==> src/rtl/dec_scan.sv <==
// Registered one-hot decoder with a built-in scan sequencer.
// Direct mode latches a select value; scan mode walks one active line with a fixed dwell.
module dec_scan #(
  parameter int N       = 4,
  parameter int NUM_OUT = 16,
  parameter int DWELL   = 4
) (
  input  logic               clk,
  input  logic               rst,
  input  logic               en,
  input  logic               mode,
  input  logic               load,
  input  logic [N-1:0]       sel,
  output logic [NUM_OUT-1:0] y,
  output logic [N-1:0]       idx,
  output logic               wrap,
  output logic               oor
);

  localparam int DW = (DWELL > 1) ? $clog2(DWELL) : 1;
  localparam logic [N-1:0]  IDX_LAST  = N'(NUM_OUT - 1);
  localparam logic [DW-1:0] DCNT_LAST = DW'(DWELL - 1);

  typedef enum logic {DIRECT, SCAN} state_t;

  state_t        state;
  logic [DW-1:0] dcnt;
  logic          frozen;
  logic [N-1:0]  idx_next;
  logic          sel_ok;

  function automatic logic [NUM_OUT-1:0] onehot(input logic [N-1:0] i);
    return NUM_OUT'(1) << i;
  endfunction

  // Wrap at NUM_OUT-1 rather than 2**N-1 so idx never names a missing line.
  assign idx_next = (idx == IDX_LAST) ? '0 : idx + 1'b1;
  assign sel_ok   = 32'(sel) < NUM_OUT;

  always_ff @(posedge clk) begin
    if (rst) begin
      state  <= DIRECT;
      y      <= '0;
      idx    <= '0;
      dcnt   <= '0;
      frozen <= 1'b0;
      wrap   <= 1'b0;
      oor    <= 1'b0;
    end else begin
      wrap  <= 1'b0;
      oor   <= 1'b0;
      state <= mode ? SCAN : DIRECT;
      if (state == DIRECT && mode) begin
        idx    <= '0;
        dcnt   <= '0;
        frozen <= 1'b0;
        y      <= en ? onehot('0) : '0;
      end else if (state == SCAN && !mode) begin
        y      <= '0;
        dcnt   <= '0;
        frozen <= 1'b0;
      end else if (state == DIRECT) begin
        if (!en) begin
          y <= '0;
        end else if (load) begin
          if (sel_ok) begin
            y   <= onehot(sel);
            idx <= sel;
          end else begin
            y   <= '0;
            oor <= 1'b1;
          end
        end
      end else begin
        // After a freeze, the first enabled cycle only re-lights the line.
        if (!en) begin
          y      <= '0;
          frozen <= 1'b1;
        end else if (frozen) begin
          y      <= onehot(idx);
          frozen <= 1'b0;
        end else if (dcnt == DCNT_LAST) begin
          dcnt <= '0;
          idx  <= idx_next;
          y    <= onehot(idx_next);
          wrap <= (idx_next == '0);
        end else begin
          dcnt <= dcnt + 1'b1;
          y    <= onehot(idx);
        end
      end
    end
  end

endmodule

==> config.mk <==
export PLATFORM = ihp-sg13g2
export DESIGN_NAME = dec_scan
export DESIGN_NICKNAME = d
export VERILOG_FILES = /design/src/rtl/dec_scan.sv
export SDC_FILE = /design/constraint.sdc
export NUM_CORES = 1
export LEC_CHECK = 0
export BUFFER_PORTS_ARGS = -buffer_cell sg13g2_buf_1
export CAP_MARGIN = 20
export CORE_ASPECT_RATIO = 1.2
export CORE_MARGIN = 20
export CORE_UTILIZATION = 55
export CTS_CLUSTER_DIAMETER = 120
export DETAILED_ROUTE_END_ITERATION = 10
export PLACE_DENSITY = 0.8
export SETUP_SLACK_MARGIN = 0.15
export SLEW_MARGIN = 15
export SYNTH_ARGS = -nofsm -noshare
export SYNTH_HDL_FRONTEND = slang
export SYNTH_SLANG_ARGS = --single-unit
==> constraint.sdc <==
create_clock -name clk -period 1.2 [get_ports clk]
set_input_delay 0.12 -clock clk [delete_from_list [all_inputs] [get_ports clk]]
set_output_delay 0.12 -clock clk [all_outputs]
set_load 0.02 [all_outputs]
-- Yosys cells after proc, flatten, opt, wreduce, memory -nomap -nowiden
Cells that the tools add are included.
Widths: inputs -> output; s select.
- register bits: 25
- input port bits: 9
- output and inout port bits: 22
- logic and storage cells: 50
- $add $sub $neg: 2
- equal/unequal tests: 5
- shift operators: 3
- mux-type cells: 19
- bitwise gates (word level): 5
- reductions and logical operators: 10
- operators with widths (cell ; count):
    $mux 16 ; 8
    $shl 1x4->16 const A ; 3
    $mux 4 ; 7
    $reduce_or 7->1 ; 1
    $ne 5x1->1 const B ; 1
    $not 1->1 ; 5
    $reduce_and 5->1 ; 1
    $add 4x1->4 const B ; 1
    $eq 4x4->1 const B ; 1
    $logic_not 4->1 ; 1
    $mux 1 ; 3
    $reduce_and 3->1 ; 1
    $reduce_or 3->1 ; 1
    $add 2x1->2 const B ; 1
    $eq 2x2->1 const B ; 1
    $logic_and 1x1->1 ; 2
    $mux 2 ; 1
    $ne 2x1->1 const B ; 1
    $ne 2x2->1 const B ; 1
    $reduce_bool 2->1 ; 1
    $reduce_or 2->1 ; 1
    $logic_not 1->1 ; 1

-- Depth between registers and ports, before layout
Gate-level depths: netlist of the first run.
- depth after elaboration: 9
- depth in mapped cells: 5
- gate-level depth less buffers: 4

-- Worst setup path after synthesis of the first run
No wires, ideal clock.
- kind: reg2reg
- start: register dcnt[0]
- end: register y[7]
- library setup time: 0.138 ns
- data arrival time: 0.875 ns
- required time: 1.062 ns
- path slack: 0.186 ns
- stages on the path, launching flop included: 6
- buffers on the path: 1
- period minus slack after synthesis: 1.014 ns
- cell sequence: dfrbpq_1 > nand3b_1 > buf_8 > xnor2_1 > nand4_1 > a221oi_1
- word-level cells in the longest chain between the ends: 7
- RTL lines (what ; RTL line ; text):
    start, declared ; 27 ; logic [DW-1:0] dcnt;
    start signal, assigned ; 88 ; dcnt <= dcnt + 1'b1;
    $eq 2x2->1 ; 82 ; end else if (dcnt == DCNT_LAST) begin
    $mux 16 ; 82 ;
    $mux 16 ; 79 ; end else if (frozen) begin
    $mux 16 ; 76 ; if (!en) begin
    $mux 16 ; 62 ; end else if (state == DIRECT) begin
    $mux 16 ; 58 ; end else if (state == SCAN && !mode) begin
    $mux 16 ; 53 ; if (state == DIRECT && mode) begin
    end signal, assigned ; 57 ; y <= en ? onehot('0) : '0;
    end signal, assigned ; 67 ; y <= onehot(sel);
    end signal, assigned ; 80 ; y <= onehot(idx);
    end, declared ; 14 ; output logic [NUM_OUT-1:0] y,
Every way passes these cells.
A chain may end at the register's enable or synchronous reset.

-- Final worst setup path of the first run
- start: register frozen
- end: register y[6]
- word-level cells in the longest chain between the ends: 5
- RTL lines (what ; RTL line ; text):
    start, declared ; 28 ; logic frozen;
    start signal, assigned ; 46 ; frozen <= 1'b0;
    start signal, assigned ; 56 ; frozen <= 1'b0;
    start signal, assigned ; 61 ; frozen <= 1'b0;
    $mux 16 ; 79 ;
    $mux 16 ; 76 ;
    $mux 16 ; 62 ;
    $mux 16 ; 58 ;
    $mux 16 ; 53 ;
Every way passes these cells.

==> flow_summary.toml, run 1 <==
[pwr]
powerDensity_nw_per_um2 = 470
p_leak_nw = 100
vdd_drop_max_v = 0.00507
p_switching_uw = 289
p_int_mw = 1.35
p_seq_share_pct = 70.0
combPwrFrac_pct = 8.9
switching_share_pct = 17.6
p_clk_share_pct = 21.2

[clock_tree]
htreeDepth = 2
clk_path_buf_depth = 2
clk_latency_ns = 0.20
cts_sinks = 25
cts_tree = "done"
path_clk_slew_ns = 0.05
numCtsBuffers = 5
root_buffer = "buf_4"

[routing]
wl_per_cell_um = 21.5
ant_nets = 0
drt-initial-drc-count = 101
totalWireLength_mm = 5.91
wl_metal3_mm = 2.30
metal4WireLength_um = 581
vias_per_cell = 5.95
dr.pass1.iters = 4
metal2Wirelength_mm = 3.03
drcViolationCount = 0
routed-via-count = 1637

[worst_setup_path]
startpoint_type = "flip-flop"
cpPeakStageDelay_ns = 0.20
cp_data_arrival_time_ns = 1.12
rrSetupSlack_ns = 0.15
cpMaxStageDelayCell = "dfrbpq_2"
worstPathCellList = "nand3b_1 > buf_2 > mux2_1 > nand3_1 > a221oi_1"
cp.required_ns = 1.26
worstSetupPathType = "reg -> reg"
cp-end-kind = "flip-flop"
path_max_fanout = 6

[timing]
fin_skew_ns = 0.00667
timing.final.crit_share_pct = 87.7
rsz0062_at_grt = "true"
slew_headroom_pct = 90.8
finalSetupViolCount = 0
maxSlewViolCount = 0
whs_ns = 0.170
worst_slack_ns = 0.148
tns_ns = 0
worstMarginPinSlew_ns = 0.231
period_minus_slack_ns = 1.05
hold_viol = 0
maxClockFrequency_mhz = 950
drv_fanout = 0

[layout]
final_cell_mix = "buf_1, tiehi, dfrbpq_1"
fill_cells = 263
final_util_pct = 70.6
syn2layout_area_growth_pct = 23.1
ff_latch_area_um2 = 1230
fin_nets = 283
final_layout_size_suffix_gt1_share_pct = 8.73
multi_input_area_um2 = 1480
final_common_cell = "buf_1"
antenna_cells = 0

[floorplan]
nWellTaps = 0
pin_count = 31
fp.coreArea_um2 = 4940
std_cell_rows = 20
die_x_um = 106
dieArea_um2 = 12500
die_h_um = 119
start_util_pct = 57.4

[placement]
hpwl_mm = 4.67
dp_slack_ns = 0.0752
place_congestion = 0.473
port-buffer-count = 29

[job]
cap_violations = 0

[logic_synthesis]
syn_avg_cell_area_um2 = 14.5
synth-seq-cells = 25
yosysWarnings = 1
synthCells = 196
synth_cell_type_count = 27
ys_seq_area_share_pct = 43.2
synth_area_um2 = 2830

[global_route]
grt-ovfl-total = 0
grt_max_degree = 9
grt_usage_pct = 6.80
first_global_vias = 1623
grt_pass1_wl_mm = 9.48
antenna_found_initial = 0

[outcome]
outcome = "finished clean"

[hold_path]
min_path_type = "in -> reg"
==> synth_stat cells <==
library cell  number  share of area (%)
a21o_1             7                3.1
a21oi_1           18                5.8
a221oi_1           5                2.6
a22oi_1           10                3.8
and2_1             2               0.64
and3_1             4                1.8
and4_1             3                1.5
buf_1              8                2.1
buf_2              2               0.64
buf_8              1               0.83
dfrbpq_1          25                 43
inv_1              9                1.7
mux2_1             1               0.64
nand2_1           14                3.6
nand2b_1          11                3.5
nand3_1           20                6.4
nand3b_1           3                1.3
nand4_1            3                1.2
nor2_1            13                3.3
nor2b_1           14                4.5
nor3_1             6                1.9
nor4_1             2               0.77
o21ai_1           10                3.2
or2_1              1               0.32
tiehi              1               0.26
tielo              1               0.26
xnor2_1            2                1.0
==> final cells by class <==
cell class,count,share of cell area [%]
tie cells,26,5.41
repair buffers,58,13.0
clock inverters,3,0.469
inverters,9,1.41
clock buffers,5,2.08
multi-input cells,149,42.3
flip-flops and latches,25,35.3
==> worst paths after layout <==
kind              startpoint  endpoint  cells past startpoint
hold / removal          mode     state                      2
setup / recovery      frozen      y[6]                      5
hold reg to reg         y[6]      y[6]                      2
setup reg to reg      frozen      y[6]                      5
==> through the flow <==
stage	std cells	total power, mW	cell area [um^2]
detailed placement	254	1.29	3240
global route	275	1.69	3490
CTS	268	1.64	3400
global placement	254	1.29	3240
finish	275	1.64	3490
floorplan	220	1.25	3010
==> timing repair <==
action / in CTS / in global routing
gates resized for setup: 8 / 9
hold buffers: 0 / 0
cloned: 0 / 0
endpoints found under the setup margin: 14 / 17
pin swaps: 3 / 15
setup buffers: 6 / 7
==> layer usage <==
layer | part of all wire, % | track usage (%) | vias up
Metal1 | - | - | 845
Metal2 | 51 | 18.4 | 711
Metal3 | 39 | 9.29 | 81
Metal4 | 9.8 | 0.783 | 0
Metal5 | 0 | 0 | -
==> logic make-up after synthesis <==
logic type             count (synthesis)  synth area share (%)
multiplexers                           1                 0.641
AO/OA/AOI/OAI                         50                  18.5
AND/OR/NAND/NOR                       96                  30.8
buffers and inverters                 20                  5.25
XOR/XNOR                               2                  1.03
flip-flops                            25                  43.2
other                                  2                 0.513
==> power groups by stage <==
stage / clock [mW] / combinational, mW / sequential (mW)
floorplan: 0 / 0.0865 / 1.16
global placement: 0 / 0.130 / 1.16
detailed placement: 0 / 0.131 / 1.16
CTS: 0.358 / 0.136 / 1.14
global route: 0.388 / 0.160 / 1.14
finish: 0.347 / 0.145 / 1.15
==> sequential cells by signal (all words and copies together) (netlist names) <==
register and cells:
state 1, y 16, idx 4, wrap 1
frozen 1, dcnt 2
==> worst max-delay path: cells and delay by family, from the launching register on <==
family / cells / cell delay, ns
AO/OA/AOI/OAI: 1 / 0.12
flip-flops: 1 / 0.20
AND/OR/NAND/NOR: 2 / 0.27
multiplexers: 1 / 0.18
buffers and inverters: 1 / 0.15
No activity file was read; power rests on OpenSTA's default activity.
==> run 2: changes to the inputs <==
Settings changed: CORE_MARGIN 20 to 22, TNS_END_PERCENT set to 10.
==> run 2 against run 1 <==
Against the previous run:
- power decreased by 0.44%
- die area rose by 7.3%
- hold slack improved by 0.011 ns
- clock power down 2%
- critical endpoint is now y[13]
- largest power group unchanged
==> flow_summary.toml, run 2 (synthesis results as in run 1) <==
[outcome]
outcome = "finished clean"

[clock_tree]
cts_sinks = 25
htreeDepth = 2
cts_tree = "done"
clk_path_buf_depth = 2
root_buffer = "buf_4"
path_clk_slew_ns = 0.04
numCtsBuffers = 5
clk_latency_ns = 0.19

[timing]
rsz0062_at_grt = "true"
tns_ns = 0
hold_viol = 0
timing.final.crit_share_pct = 85.9
worst_slack_ns = 0.169
maxSlewViolCount = 0
fin_skew_ns = 0.00406
period_minus_slack_ns = 1.03
worstMarginPinSlew_ns = 0.212
finalSetupViolCount = 0
drv_fanout = 0
maxClockFrequency_mhz = 970
slew_headroom_pct = 91.5

[pwr]
powerDensity_nw_per_um2 = 468
p_int_mw = 1.35
power.total_mw = 1.63
combPwrFrac_pct = 9.0
p_switching_uw = 281
p_leak_nw = 101
p_seq_share_pct = 70.3
p_clk_share_pct = 20.8
switching_share_pct = 17.3
vdd_drop_max_v = 0.00396

[hold_path]
min_path_type = "in -> reg"
min_to = "state"
hold_start = "mode"
hold_depth = 2

[global_route]
antenna_found_initial = 0
grt_pass1_wl_mm = 9.84
grt_usage_pct = 6.44
grt_max_degree = 9
first_global_vias = 1649
grt-ovfl-total = 0

[layout]
stdcell_count = 276
final_cell_mix = "buf_1, tiehi, nand3_1, dfrbpq_1, a21oi_1"
largest_register_ff_count = 16
multi_input_area_um2 = 1470
ff_latch_area_um2 = 1230
syn2layout_area_growth_pct = 22.9
final_common_cell = "buf_1"
fill_cells = 259
final_layout_size_suffix_gt1_share_pct = 7.25
max_flop_register = "y"
antenna_cells = 0
fin_nets = 284
final_util_pct = 70.6
reg.largest.list = "y x16, idx x4, dcnt x2"

[routing]
totalWireLength_mm = 6.03
vias_per_cell = 5.95
ant_nets = 0
drcViolationCount = 0
drt-initial-drc-count = 117
wl_metal3_mm = 2.33
metal2Wirelength_mm = 3.37
routed-via-count = 1641
highest_layer = "Metal4"
metal4WireLength_um = 331
dr.pass1.iters = 4
wl_per_cell_um = 21.8

[floorplan]
die_x_um = 110
pin_count = 31
nWellTaps = 0
dieArea_um2 = 13400
die_h_um = 123
std_cell_rows = 20
fp.coreArea_um2 = 4940
start_util_pct = 57.4

[worst_setup_path]
r2r_cells = 6
startpoint_type = "flip-flop"
reg2reg_to = "y[13]"
path_max_fanout = 8
cp-end-kind = "flip-flop"
timing.rr.start = "state"
rrSetupSlack_ns = 0.17
cp_data_arrival_time_ns = 1.10
worstSetupPathType = "reg -> reg"
cp.required_ns = 1.27

[job]
cap_violations = 0

[placement]
dp_cells = 261
place_congestion = 0.493
dp_slack_ns = 0.0641
hpwl_mm = 4.91
port-buffer-count = 29
## run 2: cell count changes in the layout (fill, tap and decap cells not counted)
cell	previous run	this run
and4_1	2	3
and4_2	1	0
buf_1	49	53
buf_2	8	5
dfrbpq_1	21	20
dfrbpq_2	4	5
mux2_1	1	0
mux2_2	0	1
nor2_1	12	13
nor2_2	1	0
nor2b_1	13	14
nor2b_2	1	0
## run 2: per-layer routing
metal | GRT usage (%) | up-vias
Metal1 | - | 851
Metal2 | 18.0 | 739
Metal5 | 0 | -
Metal3 | 8.80 | 51
Metal4 | 0.176 | 0
## run 2: per-stage QoR
stage                     hold WS (ns)  area, um^2
final                            0.180        3480
after detailed placement         0.324        3290
after CTS                        0.175        3440
after floorplan                  0.210        3010
after global placement           0.323        3290
after global routing             0.182        3480
## run 2: power by group through the flow
stage	combinational, mW	clock, mW	sequential [mW]
floorplan	0.0865	0	1.16
global placement	0.133	0	1.16
detailed placement	0.135	0	1.16
CTS	0.139	0.353	1.14
global route	0.162	0.384	1.14
finish	0.146	0.339	1.15
## run 2: final cells by class
type	instances	area share [%]
inverter	9	1.41
timing repair buffer	59	13.0
clock buffer	5	2.08
sequential	25	35.4
tie	26	5.42
multi-input combinational	149	42.2
clock inverter	3	0.469
## run 2: worst max path at each step
| stage | start | endpoint | cells past startpoint |
|---|---|---|---|
| 3_5_place_dp | dcnt[0] | y[6] | 5 |
| 3_3_place_gp | frozen | y[6] | 5 |
| 6_report | state | y[13] | 6 |
| 5_1_grt | dcnt[0] | y[1] | 7 |
| 4_1_cts | idx[0] | y[6] | 5 |
| 2_1_floorplan | dcnt[0] | y[7] | 5 |
## run 2: critical path, stage by stage, from the launching register on
cell and delay [ns]:
dfrbpq_2 0.22, or2_1 0.13, nor3_2 0.13, buf_8 0.12
buf_1 0.11, a22oi_1 0.11, a21oi_1 0.08
## run 2: timing repair
action / 4_1_cts / 5_1_grt
setup endpoints to repair: 15 / 17
endpoints found under the hold margin: 0 / 0
hold buffers: 0 / 0
setup buffers: 5 / 2
gates resized for setup: 7 / 6
pin swaps: 5 / 3
==> run 3: changes to the inputs <==
Settings changed: REMOVE_ABC_BUFFERS set to 1.
==> run 3 against run 2 <==
Against the previous run:
- power is 0.64% higher
- highest routed layer unchanged
- first-iteration DRC count is 18% higher
- clock power up 2%
- register-to-register slack barely moved
- non-clock buffer count fell by 3
- sequential share of layout area shrank 0.11 points
- critical path type unchanged
==> flow_summary.toml, run 3 (synthesis results as in run 1) <==
[pwr]
switching_share_pct = 17.7
p_seq_share_pct = 69.7
powerDensity_nw_per_um2 = 471
p_leak_nw = 102
combPwrFrac_pct = 9.3
p_int_mw = 1.35
p_clk_share_pct = 21.0
vdd_drop_max_v = 0.00268
p_switching_uw = 290

[worst_setup_path]
endpoint = "y[6]"
startpoint_type = "flip-flop"
cp.required_ns = 1.25
reg2reg_to = "y[6]"
critPathLaunch = "frozen"
rrSetupSlack_ns = 0.18
critical-path-top-delay-family = "simple AND/OR/NAND/NOR gates"
timing.rr.start = "frozen"
path_max_fanout = 8
cpMaxStageDelayCell = "dfrbpq_2"
r2r_cells = 5
cp_data_arrival_time_ns = 1.07
cp.depth = 5
worstPathCellList = "nand3b_1 > buf_4 > mux2_1 > nand3_1 > a221oi_1"
cp-end-kind = "flip-flop"
cpPeakStageDelay_ns = 0.20
path_buf_inv = 1
worstSetupPathType = "reg -> reg"

[timing]
rsz0062_at_grt = "true"
slew_headroom_pct = 91.8
drv_fanout = 0
whs_ns = 0.164
tns_ns = 0
fin_skew_ns = 0.00980
timing.final.crit_share_pct = 85.2
period_minus_slack_ns = 1.02
hold_viol = 0
maxClockFrequency_mhz = 978
finalSetupViolCount = 0
worstMarginPinSlew_ns = 0.207
maxSlewViolCount = 0

[floorplan]
pin_count = 31
dieArea_um2 = 13400
nWellTaps = 0
die_x_um = 110
fp.coreArea_um2 = 4940
die_h_um = 123
std_cell_rows = 20
start_util_pct = 57.4

[clock_tree]
path_clk_slew_ns = 0.05
root_buffer = "buf_4"
htreeDepth = 2
cts_tree = "done"
numCtsBuffers = 5
clk_latency_ns = 0.20
cts_sinks = 25
clk_path_buf_depth = 2
cts_setup_buffers = 0

[routing]
ant_nets = 0
dr.pass1.iters = 4
drcViolationCount = 0
totalWireLength_mm = 6.28
vias_per_cell = 6.10
wl_per_cell_um = 23.0
drt-initial-drc-count = 138
routed-via-count = 1666

[global_route]
grtUsagemetal3_pct = 8.96
grt_max_degree = 9
antenna_found_initial = 0
top_usage_layer = "Metal2"
grt_pass1_wl_mm = 10.2
grt_usage_pct = 6.72
use_metal2_pct = 18.6
grt-ovfl-total = 0
metal4_usage_pct = 0.635
first_global_vias = 1650

[layout]
ff_latch_area_um2 = 1230
reg.largest.list = "y x16, idx x4, dcnt x2"
antenna_cells = 0
fill_cells = 256
final_cell_mix = "buf_1, tiehi, dfrbpq_1"
max_flop_register = "y"
fin_nets = 281
final_layout_size_suffix_gt1_share_pct = 8.42
stdcell_count = 273
final_area_um2 = 3490
multi_input_area_um2 = 1470
syn2layout_area_growth_pct = 23.1
largest_register_ff_count = 16
final_common_cell = "buf_1"

[placement]
place_congestion = 0.499
dp_cells = 265
hpwl_mm = 5.13
dpl_cell_area_um2 = 3330
port-buffer-count = 29

[job]
cap_violations = 0

[outcome]
outcome = "finished clean"

[hold_path]
min_path_type = "in -> reg"
run 3: area by class of cell:
cell class                 count  share of cell area, %
clock buffer                   5                   2.08
tie                           26                   5.41
clock inverter                 3                  0.468
inverter                       9                   1.40
sequential                    25                   35.3
multi-input combinational    149                   42.2
timing repair buffer          56                   13.1
run 3: worst reg2reg max path, stage delays in order, from the launching register on:
cell and delay [ns]:
dfrbpq_2 0.20, nand3b_1 0.15, buf_4 0.13, mux2_1 0.17
nand3_1 0.09, a221oi_1 0.13
run 3: per-stage QoR:
stage | power, mW | setup WS, ns | util [%]
6_report | 1.64 | 0.177 | 70.7
3_3_place_gp | 1.30 | 0.114 | 67.6
4_1_cts | 1.64 | 0.143 | 69.6
5_1_grt | 1.69 | 0.112 | 70.7
2_1_floorplan | 1.23 | 0.00403 | -
3_5_place_dp | 1.30 | 0.0949 | 67.6
run 3: repair_timing:
item                                    in CTS  in global routing
pin swaps                                    0                  4
gates resized for setup                      2                 15
endpoints found under the setup margin      12                 19
hold buffers                                 0                  0
gates cloned                                 0                  0
run 3: power groups by stage:
stage	combinational (mW)	sequential (mW)	clock, mW
floorplan	0.0704	1.16	0
global placement	0.141	1.16	0
detailed placement	0.143	1.16	0
CTS	0.145	1.14	0.351
global route	0.169	1.14	0.380
finish	0.153	1.14	0.345
run 3: worst min path at each step:
stage	from	endpoint	slack, ns	cells past startpoint
after floorplan	rst	y[11]	0.17	1
after global placement	y[0]	y[0]	0.30	2
after detailed placement	y[0]	y[0]	0.31	2
after CTS	rst	y[9]	0.16	2
after global routing	rst	y[9]	0.17	2
final	rst	y[9]	0.16	2
run 3: per-layer routing:
| metal | wire, um | vias up |
|---|---|---|
| Metal5 | 0 | - |
| Metal4 | 543 | 0 |
| Metal3 | 2390 | 90 |
| Metal2 | 3350 | 730 |
| Metal1 | - | 846 |
